File: src/rtl/chi_rx_link_ctrl_pkg.sv
// Shared types and constants for the CHI receive-side link controller.
package chi_rx_link_ctrl_pkg;

   typedef enum logic [1:0] {
      StStop,
      StActivate,
      StRun,
      StDeactivate
   } link_state_t;

   // Opcode value 0 on every channel marks a returned L-credit, not a real transaction.
   localparam int unsigned LCRD_RETURN  = 0;
   localparam int unsigned MAX_LCRD_CHI = 15;

endpackage

File: src/rtl/chi_rx_link_ctrl_flit_fifo.sv
// Synchronous flit FIFO. Head is read straight from storage, so a pushed flit is visible on dout
// the cycle after the write and holds steady until popped.
module chi_rx_link_ctrl_flit_fifo #(
   parameter int unsigned W     = 72,
   parameter int unsigned DEPTH = 4,
   localparam int unsigned PW   = $clog2(DEPTH),
   localparam int unsigned CW   = $clog2(DEPTH + 1)
) (
   input  logic          clk,
   input  logic          rstn,
   input  logic          push,
   input  logic          pop,
   input  logic [W-1:0]  din,
   output logic [W-1:0]  dout,
   output logic          empty,
   output logic          full,
   output logic [CW-1:0] count
);

   logic [W-1:0]  mem_q [DEPTH];
   logic [PW-1:0] wr_ptr_q;
   logic [PW-1:0] rd_ptr_q;
   logic [CW-1:0] count_q;
   logic          do_push;
   logic          do_pop;

   // Qualify requests: pop on empty is ignored; push on full only lands if a pop frees a slot.
   always_comb begin
      empty   = (count_q == '0);
      full    = (count_q == CW'(DEPTH));
      do_pop  = pop && !empty;
      do_push = push && (!full || do_pop);
      count   = count_q;
      dout    = empty ? '0 : mem_q[rd_ptr_q];
   end

   // Storage array; no reset needed since dout is masked while empty.
   always_ff @(posedge clk) begin
      if (do_push) begin
         mem_q[wr_ptr_q] <= din;
      end
   end

   // Pointers and occupancy; DEPTH is a power of two so pointers wrap naturally.
   always_ff @(posedge clk or negedge rstn) begin
      if (!rstn) begin
         wr_ptr_q <= '0;
         rd_ptr_q <= '0;
         count_q  <= '0;
      end else begin
         if (do_push) wr_ptr_q <= wr_ptr_q + PW'(1);
         if (do_pop)  rd_ptr_q <= rd_ptr_q + PW'(1);
         count_q <= count_q + CW'(do_push) - CW'(do_pop);
      end
   end

endmodule

File: src/rtl/chi_rx_link_ctrl.sv
// CHI receive link layer for one channel: link activation FSM, L-credit issue, credit-return
// filtering and a credit-protected flit FIFO feeding the HN controller.
module chi_rx_link_ctrl
   import chi_rx_link_ctrl_pkg::*;
#(
   parameter int unsigned FLIT_W   = 72,
   parameter int unsigned OPC_LSB  = 0,
   parameter int unsigned OPC_W    = 7,
   parameter int unsigned DEPTH    = 4,
   parameter int unsigned MAX_LCRD = MAX_LCRD_CHI
) (
   input  logic              clk,
   input  logic              rstn,
   input  logic              linkactivereq_i,
   output logic              linkactiveack_o,
   input  logic              flitpend_i,
   input  logic              flitv_i,
   input  logic [FLIT_W-1:0] flit_i,
   output logic              lcrdv_o,
   output logic [FLIT_W-1:0] flit_o,
   output logic              flit_valid_o,
   input  logic              flit_ready_i,
   output logic              flit_pend_o,
   output logic              crd_err_o
);

   localparam int unsigned CNT_W = $clog2(MAX_LCRD + 1);
   localparam int unsigned CW    = $clog2(DEPTH + 1);
   localparam int unsigned SUM_W = ((CNT_W > CW) ? CNT_W : CW) + 1;

   link_state_t      state_q;
   logic             ack_q;
   logic             lcrdv_q;
   logic             pend_q;
   logic             err_q;
   logic [CNT_W-1:0] crd_cnt_q;
   logic [CNT_W-1:0] crd_cnt_d;
   logic [CNT_W-1:0] crd_after;
   logic [SUM_W-1:0] total;

   logic             is_lcrd_ret;
   logic             consume;
   logic             push_req;
   logic             push;
   logic             pop;
   logic             overflow_drop;
   logic             issue_window;
   logic             issue;

   logic [FLIT_W-1:0] fifo_dout;
   logic              fifo_empty;
   logic              fifo_full;
   logic [CW-1:0]     fifo_count;

   // Flit acceptance, routing and the credit-issue decision for this cycle.
   always_comb begin
      is_lcrd_ret   = (flit_i[OPC_LSB +: OPC_W] == OPC_W'(LCRD_RETURN));
      consume       = flitv_i && (crd_cnt_q != '0);
      push_req      = consume && !is_lcrd_ret;
      pop           = !fifo_empty && flit_ready_i;
      push          = push_req && (!fifo_full || pop);
      overflow_drop = push_req && fifo_full && !pop;
      crd_after     = crd_cnt_q - CNT_W'(consume);
      // Credits still out plus flits parked after this cycle's push/pop must fit in the FIFO.
      total         = SUM_W'(crd_after) + SUM_W'(fifo_count) + SUM_W'(push) - SUM_W'(pop);
      // The pulse registered here is seen while the link sits in RUN.
      issue_window  = (state_q == StActivate) || ((state_q == StRun) && linkactivereq_i);
      issue         = issue_window && (total < SUM_W'(DEPTH)) &&
                      (crd_after < CNT_W'(MAX_LCRD));
      crd_cnt_d     = crd_after + CNT_W'(issue);
   end

   // Link activation FSM with registered ack and credit pulse.
   always_ff @(posedge clk or negedge rstn) begin
      if (!rstn) begin
         state_q <= StStop;
         ack_q   <= 1'b0;
         lcrdv_q <= 1'b0;
      end else begin
         lcrdv_q <= issue;
         unique case (state_q)
            StStop: begin
               if (linkactivereq_i) state_q <= StActivate;
            end
            StActivate: begin
               state_q <= StRun;
               ack_q   <= 1'b1;
            end
            StRun: begin
               if (!linkactivereq_i) state_q <= StDeactivate;
            end
            StDeactivate: begin
               // Wait for every outstanding credit to come home, even if req re-asserts.
               if (crd_cnt_q == '0) begin
                  state_q <= StStop;
                  ack_q   <= 1'b0;
               end
            end
            default: begin
               state_q <= StStop;
               ack_q   <= 1'b0;
            end
         endcase
      end
   end

   // Outstanding credit counter held by the transmitter.
   always_ff @(posedge clk or negedge rstn) begin
      if (!rstn) begin
         crd_cnt_q <= '0;
      end else begin
         crd_cnt_q <= crd_cnt_d;
      end
   end

   // Sticky protocol error: flit without a credit, or a flit that found the FIFO full.
   always_ff @(posedge clk or negedge rstn) begin
      if (!rstn) begin
         err_q <= 1'b0;
      end else if ((flitv_i && (crd_cnt_q == '0)) || overflow_drop) begin
         err_q <= 1'b1;
      end
   end

   // Early flit indication delayed one cycle regardless of link state.
   always_ff @(posedge clk or negedge rstn) begin
      if (!rstn) begin
         pend_q <= 1'b0;
      end else begin
         pend_q <= flitpend_i;
      end
   end

   chi_rx_link_ctrl_flit_fifo #(
      .W     (FLIT_W),
      .DEPTH (DEPTH)
   ) u_fifo (
      .clk   (clk),
      .rstn  (rstn),
      .push  (push),
      .pop   (pop),
      .din   (flit_i),
      .dout  (fifo_dout),
      .empty (fifo_empty),
      .full  (fifo_full),
      .count (fifo_count)
   );

   assign linkactiveack_o = ack_q;
   assign lcrdv_o         = lcrdv_q;
   assign flit_o          = fifo_dout;
   assign flit_valid_o    = !fifo_empty;
   assign flit_pend_o     = pend_q;
   assign crd_err_o       = err_q;

endmodule

File: config.mk
export PLATFORM = ihp-sg13g2
export DESIGN_NAME = chi_rx_link_ctrl
export DESIGN_NICKNAME = d
export VERILOG_FILES = /design/src/rtl/chi_rx_link_ctrl_pkg.sv /design/src/rtl/chi_rx_link_ctrl_flit_fifo.sv /design/src/rtl/chi_rx_link_ctrl.sv
export SDC_FILE = /design/constraint.sdc
export NUM_CORES = 1
export LEC_CHECK = 0
export ABC_CLOCK_PERIOD_IN_PS = 2200
export BUFFER_PORTS_ARGS = -buffer_cell sg13g2_buf_2
export CAP_MARGIN = 0
export CORE_UTILIZATION = 63
export CTS_CLUSTER_DIAMETER = 120
export DETAILED_ROUTE_END_ITERATION = 16
export GPL_TIMING_DRIVEN = 0
export PLACE_DENSITY = 0.88
export SLEW_MARGIN = 40
export SYNTH_ARGS = -nofsm -noshare
export SYNTH_HDL_FRONTEND = slang
export SYNTH_SLANG_ARGS = --single-unit
export TNS_END_PERCENT = 1
File: constraint.sdc
create_clock -name clk -period 2.2 [get_ports clk]
set_input_delay 0.44 -clock clk [delete_from_list [all_inputs] [get_ports clk]]
set_output_delay 0.44 -clock clk [all_outputs]
set_load 0.1 [all_outputs]
==> results of run 1 <==
## worst register-to-register path, delay by kind of cell (launching register included)
kind / cells / stage delay (ns)
buffers and inverters: 8 / 1.01
and+or+nand+nor: 4 / 0.41
muxes: 1 / 0.20
AOI/OAI and AO/OA: 1 / 0.15
DFF: 1 / 0.21
## cell usage in the layout (no fill, tap or decap), types with 9 or more instances in the layout
| master | count |
|---|---|
| dfrbpq_1 | 305 |
| tiehi | 288 |
| mux2_1 | 286 |
| buf_2 | 134 |
| and2_1 | 74 |
| mux4_1 | 72 |
| buf_16 | 67 |
| buf_4 | 49 |
| buf_1 | 47 |
| buf_8 | 37 |
| a21oi_1 | 10 |
| nor2_1 | 9 |
| nand2_1 | 9 |
## per-stage QoR
step           util (%)  instances  area (um^2)
3_3_place_gp      73.03       1357        29850
6_report          80.67       1469        32970
4_1_cts           80.08       1469        32730
2_1_floorplan         -       1204        28460
3_5_place_dp      74.12       1418        30290
5_1_grt           80.67       1469        32970
## final cells by class
type / count / area (um^2) / share of cell area (%)
Sequential cell: 305 / 14940 / 45.32
Multi-Input combinational cell: 535 / 9718 / 29.48
Timing Repair Buffer: 214 / 2402 / 7.287
Tie cell: 288 / 2090 / 6.340
Clock buffer: 50 / 2072 / 6.285
Buffer: 70 / 1706 / 5.173
Inverter: 6 / 32.66 / 0.09906
Clock inverter: 1 / 5.443 / 0.01651
## cells by family after synthesis
| family | after synthesis |
|---|---|
| muxes | 362 |
| and+or+nand+nor | 140 |
| DFF | 305 |
| other | 1 |
| xor gates and xnor gates | 8 |
| AOI/OAI and AO/OA | 25 |
| buffers and inverters | 76 |
## repair_timing
item,CTS,global route
hold buffers,0,0
resized for setup,79,48
endpoints found under the setup margin,317,277
## registers in the layout, indices dropped and copies added (netlist names)
| name | count |
|---|---|
| lcrdv_o | 1 |
| flit_pend_o | 1 |
| linkactiveack_o | 1 |
| crd_err_o | 1 |
| u_fifo.mem_q | 288 |
| state_q | 2 |
| u_fifo.wr_ptr_q | 2 |
| u_fifo.rd_ptr_q | 2 |
| u_fifo.count | 3 |
| crd_cnt_q | 4 |
## Yosys cell counts (all sizes together) (7+ instances only)
| master | number |
|---|---|
| nand2b | 8 |
| and2 | 75 |
| mux2 | 290 |
| nor2 | 11 |
| nand2 | 11 |
| mux4 | 72 |
| dfrbpq | 305 |
| a21oi | 10 |
| nor3 | 7 |
| buf | 70 |
| o21ai | 8 |
| nor2b | 9 |
## layer usage
layer	GRT usage, %	vias up	share of wire, %
Metal1	-	4493	-
Metal2	27.65	4006	56
Metal3	16.52	106	43
Metal4	0.07601	2	1.3
Metal5	0	-	0.013
## final timing paths
| check | startpoint | end | slack, ns | cells after the start |
|---|---|---|---|---|
| hold reg to reg | crd_err_o | crd_err_o | 0.28 | 1 |
| setup reg to reg | crd_cnt_q[2] | u_fifo.mem_q[2][10] | 0.10 | 14 |
| min in group asynchronous | rstn | u_fifo.wr_ptr_q[1] | 0.33 | 1 |
| setup / recovery | crd_cnt_q[2] | u_fifo.mem_q[2][10] | 0.10 | 14 |
| max in group asynchronous | rstn | crd_err_o | 1.26 | 3 |
| hold / removal | flitpend_i | flit_pend_o | 0.23 | 1 |
==> results.md, run 1 <==
* Die area at 0.05742 mm^2
* Die W at 239.6 um
* Antenna cells at 0
* Drt drc at 0
* CP max stage delay at 0.21 ns
* Fin nets at 1546
* Final worst-path cycle share at 95.42%
* Simple-gate share of the synthesized area at 5.035%
* Total global routing track utilization at 10.76%
* H-tree lvl count at 3
* Critical Path, Cell by Cell: buf_16, buf_2, nor2_2, a221oi_1, buf_4, and2_2, buf_8, nor2b_2, nand2_2, buf_16, buf_4, buf_16, buf_1, mux2_1
* Xor and xnor area share after synthesis at 0.4402%
* Largest family of logic cells by synthesized area: multiplexers
* Vias/cell at 5.859
* Post-CTS Setup Inserts at 0
* Synth Cell Area at 0.02638 mm^2
* Status: finished, final reports clean
* Max Buffers Root-to-Sink at 3
* Register area share after synthesis at 56.64%
* Slowest CP cell: dfrbpq_1
* Worst-path fanout max at 8
* CTS clk-pin slew, worst paths at 0.03 ns
* Cells after synthesis at 917
* CTS buffer count at 48
* Share of the synthesized area in the top cell type at 56.64%
* Pre-CTS WS at -0.6697 ns
* Number of buffer and inverter stages on the critical path at 8
* Worst-skew pair later-pin latency at 0.30 ns
* Compound-cell area share of the yosys netlist at 0.9488%
* WL Metal2 at 26.29 mm
* # IOs at 155
* CP top delay family: buffers and inverters
* HPWL Detailed at 34.69 mm
* CP Data Arrival Time at 2.28 ns
* Rel. slew slack at 87.88%
* GRT overflow at 0
* Number of fill cells at 1330
* Drt wl/cell at 31.94 um
* Metal3 WL post-DR at 20.04 mm
* Final setup fails at 0
* Vias in the first global route at 9593
* Fin Clk Skew at 0.008224 ns
* Max-fanout violation count at 0
* # rows at 53
* Crit Path Class: reg -> reg
* Post-synthesis mux area share at 30.38%
* Commonest register cell after synthesis: dfrbpq_1
* Most area-hungry cell type in the Yosys netlist: dfrbpq_1
* Synth warn at 1
* Final hold violations at 0
* CTS Root Cell: buf_8
* CTS tree: built
* Final min period at 2.099 ns
* Hold_ws at 0.2269 ns
* Slew Limit Fails at 0
* WL Metal4 at 595 um
* Antenna violations before repair at 0
* Via count at 8607
* Setup_tns at 0 ns
* Worst slew pin tran at 0.3040 ns
* Starting density of the core at 64.54%
* Detailed Route WL at 46.93 mm
* Sink Count at 305
* Hold Path Class: in -> reg
* FF+latch count, synth at 305
* Final Worst Setup Slack at 0.1008 ns
* Tapcells at 0
* Fmax at 0.4764 GHz
* Max-Cap Viols at 0
* Syn-to-layout area delta at 24.98%
* Number of nets with antenna violations after routing at 0
* CP startpoint kind: flip-flop
* IO buf count at 153
* CP most frequent cell: buf_16
* CP Capture Type: flip-flop
* Share of cells above drive strength 1 at 20.76%
* First-pass GRT wire length at 72.20 mm
* Iter 0 DRT Violations at 397
* Largest net degree at the start of global routing at 9
* Synth top area cells: dfrbpq_1 (57%), mux2_1 (20%), mux4_1 (10%)
* Worst Path Required at 2.38 ns
* Distinct cells, synth at 39
* Die Y at 239.6 um
* Synth Area per Inst at 28.77 um^2
* Routability congestion estimate at 0.5087
* DRT Pass-1 Iters at 4
* Core area at 0.04087 mm^2
Power of run 1 is not shown: default switching activity piles up to over one toggle a cycle in this logic, so the estimate is an artifact.
==> inputs of run 2 (changes only) <==
--- a/config.mk
+++ b/config.mk
@@ -8,11 +8,13 @@
 export ABC_CLOCK_PERIOD_IN_PS = 2200
 export BUFFER_PORTS_ARGS = -buffer_cell sg13g2_buf_2
 export CAP_MARGIN = 0
+export CORE_MARGIN = 24
 export CORE_UTILIZATION = 63
 export CTS_CLUSTER_DIAMETER = 120
 export DETAILED_ROUTE_END_ITERATION = 16
 export GPL_TIMING_DRIVEN = 0
 export PLACE_DENSITY = 0.88
+export REMOVE_ABC_BUFFERS = 1
 export SLEW_MARGIN = 40
 export SYNTH_ARGS = -nofsm -noshare
 export SYNTH_HDL_FRONTEND = slang
==> run 2 against run 1 <==
  * Fmax up 0.52%
  * Via count down 1.4%
  * Utilization fell by 4.9 points
  * Die area up 11%
  * Clock-buffer cell count unchanged
  * Clock skew is essentially flat
  * Setup slack improved by 0.011 ns
  * Cell area shrank 5.8%
  * Global-route usage shrank 1.3 points
  * Critical endpoint is now flit_o[33]
  * Highest routed layer is now Metal4
==> results.md, run 2 (same netlist as run 1, synthesis figures left out) <==
* Placed Area at 0.02883 mm^2 (was 0.03029 mm^2)
* WL Metal2 at 25.02 mm (was 26.29 mm)
* Crit Path Class: reg -> out (was reg -> reg)
* Die W at 252.6 um (was 239.6 um)
* # IOs at 155 (unchanged)
* Routability congestion estimate at 0.5303 (was 0.5087)
* DRT Pass-1 Iters at 4 (unchanged)
* HPWL Detailed at 34.84 mm (was 34.69 mm)
* Largest reg by FF count: u_fifo.mem_q (unchanged)
* CTS Root Cell: buf_8 (unchanged)
* Final setup fails at 0 (unchanged)
* Cell area after layout at 0.03106 mm^2 (was 0.03297 mm^2)
* Setup_tns at 0 ns (unchanged)
* CTS clk-pin slew, worst paths at 0.03 ns (about the same)
* Starting density of the core at 64.39% (was 64.54%)
* Die Y at 252.6 um (was 239.6 um)
* CP Capture Type: output pin (was flip-flop)
* Via count at 8487 (was 8607)
* CTS buffer count at 48 (unchanged)
* Final worst-path cycle share at 94.92% (was 95.42%)
* Metal3 WL post-DR at 20.92 mm (was 20.04 mm)
* Max Buffers Root-to-Sink at 3 (unchanged)
* Fin nets at 1508 (was 1546)
* Drt wl/cell at 32.56 um (was 31.94 um)
* Tapcells at 0 (unchanged)
* Hold Path Class: in -> reg (unchanged)
* GRT overflow at 0 (unchanged)
* Rel. slew slack at 87.09% (was 87.88%)
* H-tree lvl count at 3 (unchanged)
* CTS tree: built (unchanged)
* Status: finished, final reports clean (unchanged)
* IO buf count at 154 (was 153)
* Final min period at 2.088 ns (was 2.099 ns)
* Total global routing track utilization at 9.491% (was 10.76%)
* Sink Count at 305 (unchanged)
* CP startpoint kind: flip-flop (unchanged)
* Antenna violations before repair at 0 (unchanged)
* RSZ-0062 raised after global routing: yes
* Core area at 0.04097 mm^2 (was 0.04087 mm^2)
* Largest net degree at the start of global routing at 9 (unchanged)
* Commonest non-fill, non-tap cell in the layout: dfrbpq_1 (unchanged)
* Slew Limit Fails at 0 (unchanged)
* Die area at 0.06382 mm^2 (was 0.05742 mm^2)
* Worst Path Required at 1.76 ns (was 2.38 ns)
* Share of cells above drive strength 1 at 17.33% (was 20.76%)
* Max-Cap Viols at 0 (unchanged)
* Worst-skew pair later-pin latency at 0.31 ns (was 0.30 ns)
* WL Metal4 at 655 um (was 595 um)
* Drt drc at 0 (unchanged)
* Syn-to-layout area delta at 17.73% (was 24.98%)
* Max-fanout violation count at 0 (unchanged)
* Iter 0 DRT Violations at 576 (was 397)
* CTS Hold Buffers Added at 0 (unchanged)
* Fmax at 0.4789 GHz (was 0.4764 GHz)
* Worst-path fanout max at 8 (unchanged)
* Fin Clk Skew at 0.008427 ns (was 0.008224 ns)
* Max FFs per register at 288 (unchanged)
* Antenna cells at 0 (unchanged)
* Worst slew pin tran at 0.3236 ns (was 0.3040 ns)
* # rows at 53 (unchanged)
* Vias in the first global route at 9493 (was 9593)
* Vias/cell at 5.931 (was 5.859)
* Number of nets with antenna violations after routing at 0 (unchanged)
* Final hold violations at 0 (unchanged)
* Detailed Route WL at 46.59 mm (was 46.93 mm)
* Commonest cells after routing, fill and taps aside: dfrbpq_1 (305), tiehi (288), mux2_1 (286) (unchanged)
* CP Data Arrival Time at 1.65 ns (was 2.28 ns)
* First-pass GRT wire length at 70.92 mm (was 72.20 mm)
==> run 2: cell count changes in the layout (fill, tap and decap cells not counted), moves of 19 or more <==
cell | before | now
buf_8 | 37 | 9
buf_1 | 47 | 66
buf_2 | 134 | 163
buf_4 | 49 | 17
buf_16 | 67 | 41
==> run 2: through the flow <==
stage | hold slack [ns] | setup WS (ns) | util [%] | std cells
2_1_floorplan | 0.2950 | -1.664 | - | 1134
3_3_place_gp | 0.2766 | -3.626 | 68.76 | 1288
3_5_place_dp | 0.2754 | -0.5743 | 70.37 | 1379
4_1_cts | 0.2080 | -0.003468 | 75.58 | 1431
5_1_grt | 0.1953 | -0.009417 | 75.81 | 1431
6_report | 0.2304 | 0.1118 | 75.81 | 1431
==> run 2: worst max-delay path: stages (launching register included) <==
cell	delay [ns]
dfrbpq_1	0.23
buf_1	0.18
buf_4	0.21
buf_2	0.18
mux4_1	0.25
and2_1	0.09
buf_2	0.20
==> run 2: final timing paths <==
kind | slack [ns] | cells past startpoint | endpoint | start
min | 0.23 | 1 | flit_pend_o | flitpend_i
min in group asynchronous | 0.33 | 1 | u_fifo.wr_ptr_q[1] | rstn
max | 0.11 | 6 | flit_o[33] | u_fifo.rd_ptr_q[0]
min reg2reg | 0.29 | 1 | crd_err_o | crd_err_o
max in group asynchronous | 1.56 | 2 | u_fifo.count[0] | rstn
max reg2reg | 0.24 | 10 | u_fifo.mem_q[0][56] | u_fifo.count[2]
==> run 2: final cells by class <==
class,instances,area [um^2]
inverters,6,32.66
tie cells,288,2090
flip-flops and latches,305,14940
clock buffers,50,2072
fillers,1497,9910
clock inverters,1,5.443
repair buffers,246,2205
multi-input cells,535,9709
==> run 2: repair_timing <==
item	CTS	global route
setup endpoints to repair	235	97
pin swaps	1	1
gates resized for setup	18	26
setup buffers	1	0
==> run 2: routing by layer <==
metal / share of wire, % / GRT usage [%] / vias to the layer above
Metal2: 54 / 23.46 / 3976
Metal4: 1.4 / 0.08734 / 0
Metal5: 0 / 0 / -
Metal1: - / - / 4392
Metal3: 45 / 15.26 / 119
Power of run 2 is left out for the same reason.
==> inputs of run 3 (changes only) <==
--- a/config.mk
+++ b/config.mk
@@ -8,6 +8,7 @@
 export ABC_CLOCK_PERIOD_IN_PS = 2200
 export BUFFER_PORTS_ARGS = -buffer_cell sg13g2_buf_2
 export CAP_MARGIN = 0
+export CORE_ASPECT_RATIO = 0.75
 export CORE_MARGIN = 24
 export CORE_UTILIZATION = 63
 export CTS_CLUSTER_DIAMETER = 120
==> run 3 against run 2 <==
  * Register-to-register slack worse by 0.02 ns
  * Final cell count up 0.28%
  * Non-clock buffer count up 4
  * First-iteration DRC count down 41%
  * Setup slack better by 0.040 ns
  * Critical path type unchanged
  * Largest cell class unchanged
==> results.md, run 3 (same netlist as run 1, synthesis figures left out) <==
* Vias/cell at 5.849 (was 5.931)
* Hold_ws at 0.2313 ns (was 0.2304 ns)
* Util after Layout at 75.64% (was 75.81%)
* Busiest grt layer: Metal2 (unchanged)
* CP max stage delay at 0.28 ns (was 0.25 ns)
* # IOs at 155 (unchanged)
* Syn-to-layout area delta at 17.75% (was 17.73%)
* Commonest non-fill, non-tap cell in the layout: dfrbpq_1 (unchanged)
* Worst Path Required at 1.76 ns (about the same)
* Max Buffers Root-to-Sink at 3 (unchanged)
* CP startpoint kind: flip-flop (unchanged)
* H-tree lvl count at 3 (unchanged)
* DRT Pass-1 Iters at 4 (unchanged)
* GR Util Metal2 at 23.84% (was 23.46%)
* Antenna violations before repair at 0 (unchanged)
* CP Capture Type: output pin (unchanged)
* Metal4 Use GR at 0.07329% (was 0.08734%)
* Max-fanout violation count at 0 (unchanged)
* Commonest cells after routing, fill and taps aside: dfrbpq_1 (305), tiehi (288), mux2_1 (286) (unchanged)
* CTS clk-pin slew, worst paths at 0.03 ns (about the same)
* Final min period at 2.048 ns (was 2.088 ns)
* HPWL Detailed at 34.62 mm (was 34.84 mm)
* Fin Clk Skew at 0.007188 ns (was 0.008427 ns)
* Core area at 0.04106 mm^2 (was 0.04097 mm^2)
* Routability congestion estimate at 0.5317 (was 0.5303)
* Die area at 0.06402 mm^2 (was 0.06382 mm^2)
* RSZ-0062 raised after global routing: no (was yes)
* Worst-path fanout max at 8 (unchanged)
* Placed Area at 0.02886 mm^2 (was 0.02883 mm^2)
* Rel. slew slack at 82.54% (was 87.09%)
* CTS Root Cell: buf_8 (unchanged)
* Share of cells above drive strength 1 at 17.42% (was 17.33%)
* Fin nets at 1512 (was 1508)
* IO buf count at 154 (unchanged)
* CP Data Arrival Time at 1.61 ns (was 1.65 ns)
* Crit Path Class: reg -> out (unchanged)
* Number of fill cells at 1528 (was 1497)
* Final hold violations at 0 (unchanged)
* Status: finished, final reports clean (unchanged)
* Hold Path Class: in -> reg (unchanged)
* Starting density of the core at 64.24% (was 64.39%)
* Metal3 GRT Util at 15.22% (was 15.26%)
* Slowest CP cell: mux4_1 (unchanged)
* Total global routing track utilization at 9.567% (was 9.491%)
* Final worst-path cycle share at 93.10% (was 94.92%)
* Multi-input gate area at 0.009718 mm^2 (was 0.009709 mm^2)
* Die W at 284.3 um (was 252.6 um)
* Sink Count at 305 (unchanged)
* Drt wl/cell at 32.87 um (was 32.56 um)
* Final setup fails at 0 (unchanged)
* Number of nets with antenna violations after routing at 0 (unchanged)
* Fmax at 0.4882 GHz (was 0.4789 GHz)
* Die Y at 225.2 um (was 252.6 um)
* Largest reg by FF count: u_fifo.mem_q (unchanged)
* Largest net degree at the start of global routing at 9 (unchanged)
* Iter 0 DRT Violations at 342 (was 576)
* Worst-skew pair later-pin latency at 0.30 ns (was 0.31 ns)
* Via count at 8393 (was 8487)
* Worst slew pin tran at 0.4378 ns (was 0.3236 ns)
* # rows at 46 (was 53)
* Vias in the first global route at 9403 (was 9493)
* Slew Limit Fails at 0 (unchanged)
* Register Area at 0.01494 mm^2 (unchanged)
* Detailed Route WL at 47.16 mm (was 46.59 mm)
* Max-Cap Viols at 0 (unchanged)
* CTS buffer count at 48 (unchanged)
* Antenna cells at 0 (unchanged)
* First-pass GRT wire length at 71.24 mm (was 70.92 mm)
* Drt drc at 0 (unchanged)
* CP most frequent cell: buf_2 (unchanged)
* Critical Path, Cell by Cell: buf_2, buf_2, buf_4, mux4_1, and2_1, buf_2 (was buf_1, buf_4, buf_2, mux4_1, and2_1, buf_2)
* Max FFs per register at 288 (unchanged)
* Tapcells at 0 (unchanged)
* Cell area after layout at 0.03106 mm^2 (about the same)
* CTS tree: built (unchanged)
* GRT overflow at 0 (unchanged)
run 3: cell types whose count changed in the layout (fill, tap and decap cells not counted):
cell / previous run / this run
nor4_2: 2 / 3
nor4_1: 3 / 2
or3_1: 1 / 2
buf_2: 163 / 172
buf_4: 17 / 10
or3_2: 1 / 0
buf_1: 66 / 68
run 3: final timing paths:
path	startpoint	endpoint	slack [ns]	cells after the start
max in group asynchronous	rstn	flit_pend_o	1.27	3
min in group asynchronous	rstn	u_fifo.wr_ptr_q[0]	0.34	1
min	flitpend_i	flit_pend_o	0.23	1
max reg2reg	u_fifo.count[2]	u_fifo.mem_q[1][30]	0.22	10
max	u_fifo.rd_ptr_q[0]	flit_o[30]	0.15	6
min reg2reg	crd_err_o	crd_err_o	0.28	1
run 3: layout make-up:
cell class                 count  area share (%)
timing repair buffer         250           7.080
inverter                       6          0.1052
clock buffer                  50           6.671
tie                          288           6.730
sequential                   305           48.11
multi-input combinational    535           31.29
clock inverter                 1         0.01753
run 3: timing repair:
action / in CTS / in global routing
setup buffers: 1 / 0
pin swaps: 1 / 0
resized for setup: 24 / 15
hold buffers: 0 / 0
endpoints found under the setup margin: 124 / 84
run 3: metrics by stage:
| stage | cells | setup slack (ns) | setup TNS (ns) |
|---|---|---|---|
| 2_1_floorplan | 1134 | -1.664 | -251.69 |
| 3_3_place_gp | 1288 | -3.664 | -626.99 |
| 3_5_place_dp | 1383 | -0.5341 | -70.05 |
| 4_1_cts | 1435 | -0.006495 | -0.01202 |
| 5_1_grt | 1435 | 0.03336 | 0 |
| 6_report | 1435 | 0.1518 | 0 |
run 3: worst max-delay path, delay by kind of cell, from the launching register on:
family | cells | cell delay [ns]
buffers and inverters | 4 | 0.74
DFF | 1 | 0.17
muxes | 1 | 0.28
and+or+nand+nor | 1 | 0.11
run 3: layer usage:
layer   wire length, um  vias to the layer above
Metal2            25970                     3878
Metal4              813                        0
Metal1                -                     4407
Metal3            20380                      108
Metal5                0                        -
Power of run 3 is left out for the same reason.
